`config.mk`:
```
export PLATFORM = ihp-sg13g2
export DESIGN_NAME = video_capture_flat
export DESIGN_NICKNAME = d
export VERILOG_FILES = /design/src/rtl/video_capture_if.sv /design/src/rtl/video_capture.sv /design/src/flat_wrapper.sv
export SDC_FILE = /design/constraint.sdc
export NUM_CORES = 1
export LEC_CHECK = 0
export ABC_CLOCK_PERIOD_IN_PS = 2810
export BUFFER_PORTS_ARGS = -buffer_cell sg13g2_buf_1
export CAP_MARGIN = 20
export CORE_UTILIZATION = 50
export CTS_CLUSTER_DIAMETER = 30
export DETAILED_ROUTE_END_ITERATION = 10
export PLACE_DENSITY = 0.79
export SLEW_MARGIN = 20
export SYNTH_ARGS = -nofsm -noshare
export SYNTH_HDL_FRONTEND = slang
export SYNTH_SLANG_ARGS = --single-unit
```
`constraint.sdc`:
```
create_clock -name clk -period 2.81 [get_ports clk]
set_clock_uncertainty 0.15 [all_clocks]
set_input_delay 0.1405 -clock clk [delete_from_list [all_inputs] [get_ports clk]]
set_output_delay 0.1405 -clock clk [all_outputs]
set_load 0.005 [all_outputs]
```
`src/rtl/video_capture_if.sv`:
```
// Video-in / pixel-memory-out signal bundle for video_capture.
// The source drives it through master; the capture block uses slave.
interface video_capture_if;
  logic [23:0] In_pData;
  logic        In_pVSync;
  logic        In_pHSync;
  logic        In_pVDE;
  logic        Mem_Write;
  logic [18:0] Mem_Addr;
  logic [11:0] Mem_Data;

  modport master (
    output In_pData, In_pVSync, In_pHSync, In_pVDE,
    input  Mem_Write, Mem_Addr, Mem_Data
  );

  modport slave (
    input  In_pData, In_pVSync, In_pHSync, In_pVDE,
    output Mem_Write, Mem_Addr, Mem_Data
  );
endinterface

```
`src/rtl/video_capture.sv`:
```
// Frame grabber: RGB888 video in, RGB444 linear pixel writes out, one-cycle latency, no backpressure.
// Define VCAP_MEAS_EN to build the frame/line timing measurement counters; otherwise Meas_* read 0.
module video_capture #(
  parameter int H_ACTIVE = 640,
  parameter int V_ACTIVE = 480
) (
  input  logic                clk,
  input  logic                rstn,
  video_capture_if.slave      bus,
  input  logic                Capture_En,
  output logic                Frame_Done,
  output logic                Frame_Err,
  output logic                Overflow,
  output logic [31:0]         Meas_Frame_Clocks,
  output logic [15:0]         Meas_Line_Pixels,
  output logic [15:0]         Meas_Lines
);

  localparam int TOTAL = H_ACTIVE * V_ACTIVE;

  typedef enum logic [1:0] {IDLE, ARM, CAPTURE} state_t;

  logic [23:0] pix_q;
  logic        vs_q, hs_q, vde_q;
  logic        vs_prev_q, vde_prev_q;
  state_t      state_q, state_d;
  logic [18:0] addr_q, addr_d;
  logic [19:0] pix_cnt_q, pix_cnt_d;
  logic        done_q, done_d;
  logic        err_q, err_d;
  logic        ovf_q, ovf_d;
  logic        mem_write;
  logic [11:0] mem_data;
  logic        fs;
  logic        unused_sig;

  assign fs = vs_prev_q & ~vs_q;

  always_ff @(posedge clk or negedge rstn) begin
    if (!rstn) begin
      pix_q      <= '0;
      vs_q       <= 1'b1;
      hs_q       <= 1'b1;
      vde_q      <= 1'b0;
      vs_prev_q  <= 1'b1;
      vde_prev_q <= 1'b0;
      state_q    <= IDLE;
      addr_q     <= '0;
      pix_cnt_q  <= '0;
      done_q     <= 1'b0;
      err_q      <= 1'b0;
      ovf_q      <= 1'b0;
    end else begin
      pix_q      <= bus.In_pData;
      vs_q       <= bus.In_pVSync;
      hs_q       <= bus.In_pHSync;
      vde_q      <= bus.In_pVDE;
      vs_prev_q  <= vs_q;
      vde_prev_q <= vde_q;
      state_q    <= state_d;
      addr_q     <= addr_d;
      pix_cnt_q  <= pix_cnt_d;
      done_q     <= done_d;
      err_q      <= err_d;
      ovf_q      <= ovf_d;
    end
  end

  always_comb begin
    state_d   = state_q;
    addr_d    = addr_q;
    pix_cnt_d = pix_cnt_q;
    done_d    = 1'b0;
    err_d     = err_q;
    ovf_d     = ovf_q;
    mem_write = 1'b0;
    mem_data  = '0;
    case (state_q)
      IDLE: begin
        if (Capture_En) begin
          state_d = ARM;
          ovf_d   = 1'b0;
        end
      end
      ARM: begin
        if (!Capture_En) begin
          state_d = IDLE;
        end else if (fs) begin
          state_d   = CAPTURE;
          addr_d    = '0;
          pix_cnt_d = '0;
        end
      end
      CAPTURE: begin
        mem_data = {pix_q[23:20], pix_q[15:12], pix_q[7:4]};
        if (fs) begin
          // Capture_En is only sampled here, so a dropped enable lets the frame finish.
          done_d    = 1'b1;
          err_d     = (pix_cnt_q != 20'(TOTAL));
          addr_d    = '0;
          pix_cnt_d = '0;
          if (!Capture_En) state_d = IDLE;
        end else if (vde_q) begin
          if (pix_cnt_q != '1) pix_cnt_d = pix_cnt_q + 20'd1;
          if (addr_q == 19'(TOTAL)) begin
            ovf_d = 1'b1;
          end else begin
            mem_write = 1'b1;
            addr_d    = addr_q + 19'd1;
          end
        end
      end
      default: state_d = IDLE;
    endcase
  end

  assign bus.Mem_Write = mem_write;
  assign bus.Mem_Addr  = addr_q;
  assign bus.Mem_Data  = mem_data;
  assign Frame_Done    = done_q;
  assign Frame_Err     = err_q;
  assign Overflow      = ovf_q;

`ifdef VCAP_MEAS_EN
  logic [31:0] fclk_cnt_q, fclk_cnt_d, meas_fclk_q, meas_fclk_d;
  logic [15:0] lpix_cnt_q, lpix_cnt_d, meas_lpix_q, meas_lpix_d;
  logic [15:0] lines_cnt_q, lines_cnt_d, meas_lines_q, meas_lines_d;
  logic        line_end, line_rise;

  assign line_end  = vde_prev_q & ~vde_q;
  assign line_rise = vde_q & ~vde_prev_q;

  always_comb begin
    fclk_cnt_d   = (fclk_cnt_q == '1) ? fclk_cnt_q : fclk_cnt_q + 32'd1;
    lpix_cnt_d   = '0;
    lines_cnt_d  = lines_cnt_q;
    meas_fclk_d  = meas_fclk_q;
    meas_lpix_d  = meas_lpix_q;
    meas_lines_d = meas_lines_q;
    if (vde_q) lpix_cnt_d = (lpix_cnt_q == '1) ? lpix_cnt_q : lpix_cnt_q + 16'd1;
    if (line_rise && lines_cnt_q != '1) lines_cnt_d = lines_cnt_q + 16'd1;
    if (line_end) meas_lpix_d = lpix_cnt_q;
    // The FS cycle itself is clock 1 of the new frame.
    if (fs) begin
      meas_fclk_d  = fclk_cnt_q;
      fclk_cnt_d   = 32'd1;
      meas_lines_d = lines_cnt_q;
      lines_cnt_d  = {15'd0, line_rise};
    end
  end

  always_ff @(posedge clk or negedge rstn) begin
    if (!rstn) begin
      fclk_cnt_q   <= '0;
      lpix_cnt_q   <= '0;
      lines_cnt_q  <= '0;
      meas_fclk_q  <= '0;
      meas_lpix_q  <= '0;
      meas_lines_q <= '0;
    end else begin
      fclk_cnt_q   <= fclk_cnt_d;
      lpix_cnt_q   <= lpix_cnt_d;
      lines_cnt_q  <= lines_cnt_d;
      meas_fclk_q  <= meas_fclk_d;
      meas_lpix_q  <= meas_lpix_d;
      meas_lines_q <= meas_lines_d;
    end
  end

  assign Meas_Frame_Clocks = meas_fclk_q;
  assign Meas_Line_Pixels  = meas_lpix_q;
  assign Meas_Lines        = meas_lines_q;
`else
  assign Meas_Frame_Clocks = '0;
  assign Meas_Line_Pixels  = '0;
  assign Meas_Lines        = '0;
`endif

  // HSync and the low colour nibbles are registered but carry no decision.
  assign unused_sig = ^{hs_q, vde_prev_q, pix_q[19:16], pix_q[11:8], pix_q[3:0]};

endmodule

```
`src/flat_wrapper.sv`:
```
// flat-port wrapper written by rule: the top's interface ports become plain ports
module video_capture_flat 
#(
  parameter int H_ACTIVE = 640,
  parameter int V_ACTIVE = 480
)
  (clk, rstn, Capture_En, Frame_Done, Frame_Err, Overflow, Meas_Frame_Clocks, Meas_Line_Pixels, Meas_Lines, bus_In_pData, bus_In_pVSync, bus_In_pHSync, bus_In_pVDE, bus_Mem_Write, bus_Mem_Addr, bus_Mem_Data);
  video_capture_if bus_i ();
  input  logic clk;
  input  logic rstn;
  input  logic Capture_En;
  output logic Frame_Done;
  output logic Frame_Err;
  output logic Overflow;
  output logic [31:0] Meas_Frame_Clocks;
  output logic [15:0] Meas_Line_Pixels;
  output logic [15:0] Meas_Lines;
  input wire logic [$bits(bus_i.In_pData)-1:0] bus_In_pData;
  input wire logic [$bits(bus_i.In_pVSync)-1:0] bus_In_pVSync;
  input wire logic [$bits(bus_i.In_pHSync)-1:0] bus_In_pHSync;
  input wire logic [$bits(bus_i.In_pVDE)-1:0] bus_In_pVDE;
  output wire logic [$bits(bus_i.Mem_Write)-1:0] bus_Mem_Write;
  output wire logic [$bits(bus_i.Mem_Addr)-1:0] bus_Mem_Addr;
  output wire logic [$bits(bus_i.Mem_Data)-1:0] bus_Mem_Data;
  assign bus_i.In_pData = bus_In_pData;
  assign bus_i.In_pVSync = bus_In_pVSync;
  assign bus_i.In_pHSync = bus_In_pHSync;
  assign bus_i.In_pVDE = bus_In_pVDE;
  assign bus_Mem_Write = bus_i.Mem_Write;
  assign bus_Mem_Addr = bus_i.Mem_Addr;
  assign bus_Mem_Data = bus_i.Mem_Data;
  video_capture #(.H_ACTIVE(H_ACTIVE), .V_ACTIVE(V_ACTIVE)) u_core (.clk(clk), .rstn(rstn), .bus(bus_i), .Capture_En(Capture_En), .Frame_Done(Frame_Done), .Frame_Err(Frame_Err), .Overflow(Overflow), .Meas_Frame_Clocks(Meas_Frame_Clocks), .Meas_Line_Pixels(Meas_Line_Pixels), .Meas_Lines(Meas_Lines));
endmodule
```
Word level (Yosys, flattened, before mapping)
Cells that the tools add are included.

Multiplexer cells: 30. Equality and inequality tests: 17. Reduce and logical (&&, ||, !) cells: 8. Bitwise operators: 2. $add $sub $neg: 2.

Operators by type and width (number): 20-bit two-way mux (5); 19-bit two-way mux (5); 20-bit case mux with 2 select lines (1); 19-bit case mux with 2 select lines (1); 20-bit by 1-bit adder with 20-bit output (second input constant) (1); 20-bit by 19-bit inequality test with 1-bit output (second input constant) (1); 20-bit inequality test (second input constant) (1); 19-bit by 1-bit adder with 19-bit output (second input constant) (1); 19-bit equality test (second input constant) (1); 5-bit AND reduction (3); 12-bit two-way mux (1); 1-bit two-way mux (10); 2-bit two-way mux (5); 2-bit by 1-bit inequality test with 1-bit output (second input constant) (4); 2-bit inequality test (second input constant) (4); 3-bit by 1-bit inequality test with 1-bit output (second input constant) (2); 3-bit by 2-bit inequality test with 1-bit output (second input constant) (2); 2-bit case mux with 3 select lines (1); 4-bit AND reduction (1); 2-bit nonzero test (2); 2-bit by 1-bit equality test with 1-bit output (second input constant) (1); 2-bit equality test (second input constant) (1); 2-bit zero test (1); 1-bit case mux with 2 select lines (1); other kinds (3) (3).

Input bits: 30. Word-level logic and storage cells: 69. Bits in registers: 71. Output and inout bits: 99.

Longest topological paths before layout
Gate-level depths: netlist of run 1.

Depth after elaboration: 5. Mapped depth: 10. Depth with buffers taken out: 5.

Worst setup path before layout of run 1
OpenSTA, ideal clock, no wires.

Kind: register to register. From: register u_core.pix_cnt_q[0]. To: register u_core.pix_cnt_q[13]. Path buffers: 5. Library setup time: 128 ps. Path slack: 1349 ps. Stages on the path, launching flop included: 11. Period minus slack after synthesis: 1461 ps. Data required time: 2532 ps. Arrival: 1183 ps. Path through: dfrbpq_1 and3_1 buf_8 and4_1 buf_2 nand3_1 buf_4 a21o_1 buf_4 buf_8 a22oi_1.

Word-level cells in the longest chain between the ends: 5. Elaborated cells between the ends (all ways): 8. Classes of those cells: add/sub (1); eq/ne (2); mux (4); reduce/logical (1).

RTL lines: start, declared (RTL line video_capture.sv:28) `logic [19:0] pix_cnt_q, pix_cnt_d;`; start signal, assigned (RTL line video_capture.sv:62) `pix_cnt_q <= pix_cnt_d;`; 20-bit by 1-bit adder with 20-bit output (RTL line video_capture.sv:104) `if (pix_cnt_q != '1) pix_cnt_d = pix_cnt_q + 20'd1;`; 20-bit two-way mux (RTL line video_capture.sv:104); 20-bit two-way mux (RTL line video_capture.sv:103) `end else if (vde_q) begin`; 20-bit two-way mux (RTL line video_capture.sv:96) `if (fs) begin`; 20-bit case mux with 2 select lines (RTL line video_capture.sv:78) `case (state_q)`.

Several ways; a longest one is shown, not always the timed one. The select of a mux whose other input is x is not followed. A chain may end at the register's enable or synchronous reset.

Worst setup path after layout of run 1
From: register u_core.addr_q[0], in the netlist u_core.bus.Mem_Addr[0]. To: output bus_Mem_Write.

Word-level cells in the longest chain between the ends: 5.

RTL lines: start, declared (RTL line video_capture.sv:27) `logic [18:0] addr_q, addr_d;`; start signal, assigned (RTL line video_capture.sv:61) `addr_q <= addr_d;`; 19-bit equality test (RTL line video_capture.sv:105) `if (addr_q == 19'(TOTAL)) begin`; 1-bit two-way mux (RTL line video_capture.sv:105); 1-bit two-way mux (RTL line video_capture.sv:103); 1-bit two-way mux (RTL line video_capture.sv:96); 1-bit two-way mux (RTL line video_capture.sv:78); end, declared (RTL line flat_wrapper.sv:22) `output wire logic [$bits(bus_i.Mem_Write)-1:0] bus_Mem_Write;`.

Every way passes these cells.

==> metrics.yaml, run 1 <==
cells_and_area:
  fillers: 623
  finish.utilization: 0.5963
  area_growth_pct: 16.53
  antenna_cells: 0
  layout.nets: 536
  drive_gt1_frac: 0.05894
global_routing:
  grt_pass1_vias: 3000
  grt_pass1_wl_um: 19690
  busiest_layer: "Metal2"
  use_metal4: 0.0006435
  grt_antenna_before_repair: 0
  grt_use_total: 0.08069
  use_metal2: 0.1986
  gr-usage-metal3: 0.1314
  overflow: 0
  grt_max_degree: 17
min_path:
  hold_class: "register to register"
place:
  port_buffers: 51
  post-dp-hpwl_um: 9546
  place_congestion: 0.5809
cts:
  ctsHtreeMaxLevel: 4
  cts-root-buf: "buf_4"
  tritoncts.num_buffers: 17
  post-cts-setup-buffers: 0
  cts_num_sinks: 59
  clk_pin_slew_ps: 30
  clock_path_buffers: 2
  tritoncts: "built"
  clk_latency_ps: 330
die:
  fp.dieW_um: 146.8
  ios: 129
  coreArea_mm2: 0.01221
  floorplan.rows: 29
  well_tap_count: 0
  initial_core_util: 0.5117
  die_area_mm2: 0.02154
  die_height_um: 146.8
run:
  maxCapViolations: 0
timing:
  fin_crit_ps: 1942
  slew_headroom: 0.8026
  fmax_mhz: 515.0
  worst_slew_pin_slew_ps: 494.9
  timing.final.max_slew_violations: 0
  min_period_over_period: 0.6910
  setup_viol: 0
  hold_violations: 0
  tns_ps: 0
  rsz0062_at_grt: "no"
  fanout_violations: 1
setup_path:
  cp_top_family: "simple AND/OR/NAND/NOR gates"
  rr_worst_depth: 6
  r2r_slack_ps: 940
  endpoint: "bus_Mem_Write"
  worst-setup-path-type: "register to output port"
  r2r-start: "u_core.bus.Mem_Addr[0]"
  slowest_delay_ps: 340
  worst_path_most_repeated_cell: "buf_1"
  crit_fanout: 8
  worst-path-stages: 6
  critPathRequiredTime_ps: 2520
  arrival_ps: 1650
  critPathBufInv: 2
  slowest_stage: "nor3_1"
  start_kind: "register"
  cp-end-kind: "output port"
  crit_chain: "nor4_2 -> nand4_1 -> nor3_1 -> buf_1 -> nor2_1 -> buf_1"
  startpoint: "u_core.bus.Mem_Addr[0]"
  timing.rr.end: "u_core.bus.Mem_Addr[5]"
detailed_routing:
  drt-pass1-iter-count: 4
  viasPerCell: 5.664
  wl_per_cell_um: 24.35
  wl_um: 12400
  first_iter_violations: 200
  drc: 0
  via_count: 2883
  final_antenna_net_count: 0
synthesis:
  ys_warn_count: 1
  syn_area_mm2: 0.006247
  netlist_instances: 412
  ys_types: 33
  ys_seq_area_frac: 0.4627
  synth_top_cell_by_area: "dfrbpq_1"
  synth_area_leaders: "dfrbpq_1 46%, buf_1 8.7%, mux2_1 5.5%, nor2_1 4.1%, and2_1 3.8%"
  syn_avg_cell_area_um2: 15.16
  synth-seq-cells: 59
  synth_top_area_share: 0.4627
  synth_common_cells: "75 x buf_1, 59 x dfrbpq_1, 35 x nor2_1"
  synth_top_flop_cell: "dfrbpq_1"
  synth.most_common_cell: "buf_1"
power:
  ir_drop_mv: 3.271
  p_sw_uw: 442.2
  internal_power_uw: 1805
  pwr-share-comb: 0.097
  swShare: 0.1967
  p_clk_frac: 0.300
  p_per_area_mw_per_mm2: 308.8
  p_seq_frac: 0.603
  p_leak_uw: 0.3499
status:
  violations: "fanout limit"
  outcome: "finished with violations"
power by group through the flow:
stage / registers [µW] / clock network [µW] / logic (µW)
4_1_cts: 1360 / 691 / 213
6_report: 1360 / 675 / 218
2_1_floorplan: 1340 / 0 / 161
3_5_place_dp: 1370 / 0 / 199
3_3_place_gp: 1360 / 0 / 189
5_1_grt: 1370 / 731 / 250
stage by stage:
stage                     cells  hold WS (ps)  setup slack (ps)  power, µW  instance area (µm²)
after floorplan             475         22.73              1349       1502                 6704
after global placement      472         58.20              1010       1549                 6615
after detailed placement    472         61.77             969.6       1566                 6615
after CTS                   509         70.64             840.5       2260                 7279
after global routing        509         82.77             708.8       2349                 7279
final                       509         66.52             868.2       2248                 7279
state kept, by name (all words and copies together), names as in the netlist:
name	flops
u_core.pix_cnt_q	20
u_core.bus.Mem_Addr	19
u_core.pix_q	12
u_core.state_q	2
u_core.Frame_Done	1
u_core.Frame_Err	1
u_core.Overflow	1
u_core.vde_q	1
u_core.vs_prev_q	1
u_core.vs_q	1
final cells by class:
class,count,area (µm²),share of cell area
clock buffer,17,391.9,0.05384
clock inverter,5,27.22,0.003739
inverter,29,157.9,0.02168
multi-input combinational,241,2529,0.3475
sequential,59,2890,0.3971
tie,64,464.5,0.06381
timing repair buffer,94,818.3,0.1124
per-layer routing:
layer	wire, µm	share of wire
Metal5	0	0
Metal3	6035	0.49
Metal2	5886	0.47
Metal4	473	0.038
timing repair:
action,in CTS,in global routing
hold endpoints to repair,17,0
resized for setup,0,0
hold buffers,15,0
cell families (layout without fill, tap and decap cells):
logic type      Yosys count  count (layout)  share of synthesized area
compound gates           52              52                    0.08649
other cells               1              64                   0.001162
flops                    59              59                     0.4627
buf+inv                 111             145                     0.1313
mux                      19              19                    0.05519
simple gates            170             170                     0.2632
worst min-delay path by stage:
stage / startpoint / to / slack [ps] / cells past startpoint
detailed placement: u_core.vs_q / u_core.vs_prev_q / 60 / 0
finish: u_core.vs_q / u_core.vs_prev_q / 70 / 0
global route: bus_In_pData[23] / u_core.pix_q[23] / 80 / 2
CTS: u_core.vs_q / u_core.vs_prev_q / 70 / 0
floorplan: bus_In_pData[12] / u_core.pix_q[12] / 20 / 0
global placement: u_core.vs_q / u_core.vs_prev_q / 60 / 0
layout by cell type (no fill, tap or decap), drive strengths merged, types with 14 or more instances in the layout:
master       synthesis  final
mux2                19     19
inv                 29     34
nor2                36     36
o21ai               18     18
nand2               26     26
tielo                1     64
buf                 82     96
nand3               18     18
a21oi               14     14
dlygate4sd3          0     15
dfrbpq              59     59
and2                26     26
nor4                17     17
No activity file was read; power rests on OpenSTA's default activity.
==> run 2, diff against run 1 <==
--- a/config.mk
+++ b/config.mk
@@ -5,13 +5,13 @@
 export SDC_FILE = /design/constraint.sdc
 export NUM_CORES = 1
 export LEC_CHECK = 0
-export ABC_CLOCK_PERIOD_IN_PS = 2810
+export ABC_CLOCK_PERIOD_IN_PS = 1630
 export BUFFER_PORTS_ARGS = -buffer_cell sg13g2_buf_1
 export CAP_MARGIN = 20
-export CORE_UTILIZATION = 50
+export CORE_UTILIZATION = 47
 export CTS_CLUSTER_DIAMETER = 30
 export DETAILED_ROUTE_END_ITERATION = 10
-export PLACE_DENSITY = 0.79
+export PLACE_DENSITY = 0.78
 export SLEW_MARGIN = 20
 export SYNTH_ARGS = -nofsm -noshare
 export SYNTH_HDL_FRONTEND = slang
==> constraint.sdc (replaced) <==
create_clock -name clk -period 1.63 [get_ports clk]
set_clock_uncertainty 0.15 [all_clocks]
set_input_delay 0.0815 -clock clk [delete_from_list [all_inputs] [get_ports clk]]
set_output_delay 0.0815 -clock clk [all_outputs]
set_load 0.005 [all_outputs]
==> metrics.yaml, run 2 (same netlist as run 1, synthesis figures left out) <==
status:
  outcome: "finished with violations"
  violations: "fanout limit"
global_routing:
  overflow: 0  # unchanged
  grt_pass1_vias: 3100  # +3.3%
  grt_use_total: 0.07779  # -0.002906
  grt_pass1_wl_um: 19740  # +0.22%
  grt_max_degree: 17  # unchanged
  grt_antenna_before_repair: 0  # unchanged
cts:
  cts-root-buf: "buf_4"
  ctsHtreeMaxLevel: 4  # unchanged
  cts_num_sinks: 59  # unchanged
  tritoncts.num_buffers: 17  # unchanged
  clk_latency_ps: 330  # about the same
  tritoncts: "built"
  clk_pin_slew_ps: 30  # about the same
  clock_path_buffers: 2  # unchanged
detailed_routing:
  first_iter_violations: 259  # +30%
  routed.top_layer: "Metal5"
  drc: 0  # unchanged
  final_antenna_net_count: 0  # unchanged
  wl_metal3_um: 5675  # -6.0%
  via_count: 2990  # +3.7%
  wl_per_cell_um: 23.55  # -3.3%
  wl_um: 12550  # +1.3%
  wl_metal2_um: 6342  # +7.7%
  viasPerCell: 5.610  # -0.96%
  drt-pass1-iter-count: 4  # unchanged
  wl_metal4_um: 492  # +4.0%
cells_and_area:
  largest_reg_flops: 20  # unchanged
  most-common-layout-cells: "97 x buf_1, 64 x tielo, 56 x dfrbpq_1"
  layout.nets: 560  # +4.5%
  finish.utilization: 0.5759  # -0.02044
  area_growth_pct: 19.92
  antenna_cells: 0  # unchanged
  layout_commonest_cell: "buf_1"
  instances_no_fill: 533  # +4.7%
  top_register: "u_core.pix_cnt_q"
  fillers: 696  # +12%
  drive_gt1_frac: 0.07692  # +0.01798
  seq_area_mm2: 0.002896  # +0.19%
  multi_input_area_mm2: 0.002544  # +0.57%
min_path:
  hold_class: "input port to register"
timing:
  fin_crit_ps: 1525
  rsz0062_at_grt: "no"
  timing.final.max_slew_violations: 0  # unchanged
  worst_slew_pin_slew_ps: 338.6  # -156.2 ps
  min_period_over_period: 0.9356
  fmax_mhz: 655.7
  slew_headroom: 0.8649  # +0.06231
  fanout_violations: 1  # unchanged
  tns_ps: 0  # unchanged
  hold_violations: 0  # unchanged
  setup_viol: 0  # unchanged
power:
  p_per_area_mw_per_mm2: 519.5  # +68%
  ir_drop_mv: 6.034  # +84%
  p_leak_uw: 0.3829  # +9.4%
setup_path:
  crit_fanout: 8  # unchanged
  crit_chain: "nand2b_1 -> buf_1 -> nand3_1 -> buf_1 -> nor4_1 -> a22oi_1 -> o21ai_1"
  slowest_stage: "nor4_1"
  arrival_ps: 1570  # -80 ps
  critPathRequiredTime_ps: 1670  # -850 ps
  cp_top_family: "simple AND/OR/NAND/NOR gates"
  worst-setup-path-type: "register to register"
  slowest_delay_ps: 320  # -20 ps
  start_kind: "register"
  critPathBufInv: 2  # unchanged
  worst_path_most_repeated_cell: "buf_1"
  cp-end-kind: "register"
die:
  fp.dieW_um: 150.3  # +2.4%
  floorplan.rows: 30  # +3.4%
  coreArea_mm2: 0.01301  # +6.6%
  well_tap_count: 0  # unchanged
  initial_core_util: 0.4802  # -0.03155
  ios: 129  # unchanged
  die_height_um: 150.3  # +2.4%
  die_area_mm2: 0.02259  # +4.8%
place:
  post-dp-hpwl_um: 9698  # +1.6%
  dpl.cell_count: 492  # +4.2%
  port_buffers: 51  # unchanged
  place_congestion: 0.5735  # -1.3%
run:
  maxCapViolations: 0  # unchanged
[run 2: final cells by class]
type	instances	share of cell area
clock buffer	17	0.05231
clock inverter	5	0.003633
inverter	29	0.02107
multi-input combinational	241	0.3396
sequential	59	0.3865
tie	64	0.06200
timing repair buffer	118	0.1349
[run 2: metrics by stage]
| step | setup WS [ps] | hold WS (ps) | cell area [µm²] | power (µW) |
|---|---|---|---|---|
| after floorplan | 168.5 | -36.27 | 6704 | 2589 |
| after global placement | 153.0 | 16.38 | 6766 | 2684 |
| after detailed placement | 122.6 | 15.27 | 6766 | 2709 |
| after CTS | 30.64 | 37.01 | 7446 | 3899 |
| after global routing | 1.789 | 10.19 | 7492 | 4063 |
| final | 105.0 | 48.87 | 7492 | 3892 |
[run 2: report_power, final]
part           switching (µW)  internal [µW]
combinational             224            169
sequential                129           2210
clock                     414            747
total                     768           3120
[run 2: worst paths after layout]
path,from,to,slack (ps),cells past startpoint
min in group asynchronous,rstn,u_core.vs_q,220,2
max in group asynchronous,rstn,u_core.bus.Mem_Addr[8],580,4
hold / removal,bus_In_pData[23],u_core.pix_q[23],50,2
setup / recovery,u_core.vs_prev_q,u_core.pix_cnt_q[14],100,7
hold reg to reg,u_core.vs_q,u_core.vs_prev_q,70,0
setup reg to reg,u_core.vs_prev_q,u_core.pix_cnt_q[14],100,7
[run 2: repair_timing]
item	in CTS	in global routing
setup buffers	0	3
hold buffers	16	0
gates resized for setup	0	7
setup endpoints to repair	0	16
hold endpoints to repair	20	0
[run 2: per-layer routing]
metal	GRT usage	vias to the layer above
Metal5	0	-
Metal4	0.001637	4
Metal3	0.1240	76
Metal2	0.1934	1328
Metal1	-	1582
==> run 3, diff against run 2 <==
--- a/config.mk
+++ b/config.mk
@@ -12,6 +12,7 @@
 export CTS_CLUSTER_DIAMETER = 30
 export DETAILED_ROUTE_END_ITERATION = 10
 export PLACE_DENSITY = 0.78
+export SETUP_SLACK_MARGIN = 0.4
 export SLEW_MARGIN = 20
 export SYNTH_ARGS = -nofsm -noshare
 export SYNTH_HDL_FRONTEND = slang
==> constraint.sdc (replaced) <==
create_clock -name clk -period 1.63 [get_ports clk]
set_clock_uncertainty 0.15 [all_clocks]
set_input_delay 0.489 -clock clk [delete_from_list [all_inputs] [get_ports clk]]
set_output_delay 0.489 -clock clk [all_outputs]
set_load 0.005 [all_outputs]
==> metrics.yaml, run 3 (same netlist as run 1, synthesis figures left out) <==
detailed_routing:
  viasPerCell: 5.823  # +3.8%
  wl_um: 14590  # +16%
  via_count: 3296  # +10%
  wl_per_cell_um: 25.78  # +9.4%
  final_antenna_net_count: 0  # unchanged
  drc: 0  # unchanged
  drt-pass1-iter-count: 5  # +1
  first_iter_violations: 333  # +29%
cts:
  clk_pin_slew_ps: 30  # about the same
  hold_buffers: 0  # -16
  ctsHtreeMaxLevel: 4  # unchanged
  tritoncts: "built"
  clk_latency_ps: 330  # about the same
  cts-root-buf: "buf_4"
  tritoncts.num_buffers: 17  # unchanged
  cts_num_sinks: 59  # unchanged
  clock_path_buffers: 2  # unchanged
cells_and_area:
  area_growth_pct: 31.25
  drive_gt1_frac: 0.2633  # +0.1863
  layout.nets: 583  # +4.1%
  most-common-layout-cells: "74 x buf_1, 64 x tielo, 53 x buf_2"
  fillers: 601  # -14%
  layout_commonest_cell: "buf_1"
  largest_reg_flops: 20  # unchanged
  antenna_cells: 0  # unchanged
  top_register: "u_core.pix_cnt_q"
die:
  die_area_mm2: 0.02259  # unchanged
  well_tap_count: 0  # unchanged
  floorplan.rows: 30  # unchanged
  initial_core_util: 0.4802  # unchanged
  fp.dieW_um: 150.3  # unchanged
  die_height_um: 150.3  # unchanged
  coreArea_mm2: 0.01301  # unchanged
  ios: 129  # unchanged
timing:
  worst_slack_ps: -275.8  # -380.7 ps
  rsz0062_at_grt: "yes"
  timing.final.max_slew_violations: 0  # unchanged
  setup_viol: 7  # +7
  fanout_violations: 1  # unchanged
  hold_ws_ps: 67.28  # +18.41 ps
  fmax_mhz: 524.7  # -20%
  fin_crit_ps: 1906  # +380.7 ps
  worst_slew_pin_slew_ps: 279.1  # -59.52 ps
  min_period_over_period: 1.169  # +0.2336
  slew_headroom: 0.8887  # +0.02374
  hold_violations: 0  # unchanged
setup_path:
  start_kind: "register"
  crit_chain: "nor4_2 -> nand4_1 -> nor3_2 -> nor2_2 -> buf_2"
  arrival_ps: 1270  # -300 ps
  cp-end-kind: "output port"
  worst-setup-path-type: "register to output port"
  slowest_stage: "dfrbpq_2"
  crit_fanout: 3  # -5
  slowest_delay_ps: 200  # -120 ps
  rr_worst_depth: 7  # unchanged
  critPathRequiredTime_ps: 990  # -680 ps
status:
  outcome: "finished with violations"
  violations: "fanout limit, setup timing"
global_routing:
  grt_antenna_before_repair: 0  # unchanged
  grt_pass1_wl_um: 21220  # +7.5%
  grt_pass1_vias: 3271  # +5.5%
  grt_use_total: 0.08263  # +0.004842
  overflow: 0  # unchanged
  grt_max_degree: 17  # unchanged
power:
  ir_drop_mv: 5.691  # -5.7%
  p_leak_uw: 0.3699  # -3.4%
  p_per_area_mw_per_mm2: 496.5  # -4.4%
min_path:
  hold_class: "register to register"
  hold_depth: 0  # -2
place:
  post-dp-hpwl_um: 9957  # +2.7%
  place_ws_ps: -115.4  # -238.0 ps
  port_buffers: 51  # unchanged
  place_congestion: 0.5759  # +0.42%
run:
  maxCapViolations: 0  # unchanged
-- run 3: cell count changes in the layout (fill, tap and decap cells not counted), sizes merged --
| cell | delta |
|---|---|
| buf | +49 |
| dlygate4sd3 | -16 |
-- run 3: critical path: cells and delay by family, from the launching register on --
family        cells  cell delay [ps]
simple gates      4              640
flops             1              200
buf+inv           1              100
-- run 3: what timing repair did --
item,CTS,global route
resized for setup,98,28
pin swaps,33,18
endpoints found under the setup margin,74,76
setup buffers,22,13
-- run 3: per-stage QoR --
step	TNS, ps	cells	power [µW]	instance area, µm²	util
after floorplan	0	475	2602	6762	-
after global placement	-646.7	499	2694	6866	0.5278
after detailed placement	-1809	499	2721	6866	0.5278
after CTS	-205.7	553	4026	7942	0.6105
after global routing	-2254	566	4227	8199	0.6303
final	-495.9	566	4071	8199	0.6303
-- run 3: report_power, final --
| group | internal [µW] | switching [µW] | total (µW) |
|---|---|---|---|
| Clock | 816 | 453 | 1270 |
| Combinational | 202 | 252 | 454 |
| Sequential | 2210 | 133 | 2350 |
| Total | 3230 | 838 | 4070 |
-- run 3: path summary, 6_finish.rpt --
check | from | to | slack, ps
setup / recovery | u_core.bus.Mem_Addr[0] | bus_Mem_Write | -280
hold / removal | u_core.vs_q | u_core.vs_prev_q | 70
setup reg to reg | u_core.bus.Mem_Addr[0] | u_core.bus.Mem_Addr[10] | -80
hold reg to reg | u_core.vs_q | u_core.vs_prev_q | 70
max in group asynchronous | rstn | u_core.vde_q | 670
min in group asynchronous | rstn | u_core.pix_q[5] | 330
-- run 3: area by class of cell --
| class | instances | area (µm²) | share of cell area |
|---|---|---|---|
| Sequential cell | 59 | 2932 | 0.3576 |
| Multi-Input combinational cell | 241 | 2653 | 0.3235 |
| Timing Repair Buffer | 141 | 1501 | 0.1830 |
| Tie cell | 64 | 464.5 | 0.05665 |
| Clock buffer | 27 | 464.5 | 0.05665 |
| Inverter | 29 | 157.9 | 0.01925 |
| Clock inverter | 5 | 27.22 | 0.003319 |
-- run 3: metal layers --
layer | global-route usage | routed length (µm)
Metal3 | 0.1305 | 6343
Metal2 | 0.2075 | 7159
Metal5 | 0 | 0
Metal4 | 0.001228 | 1088
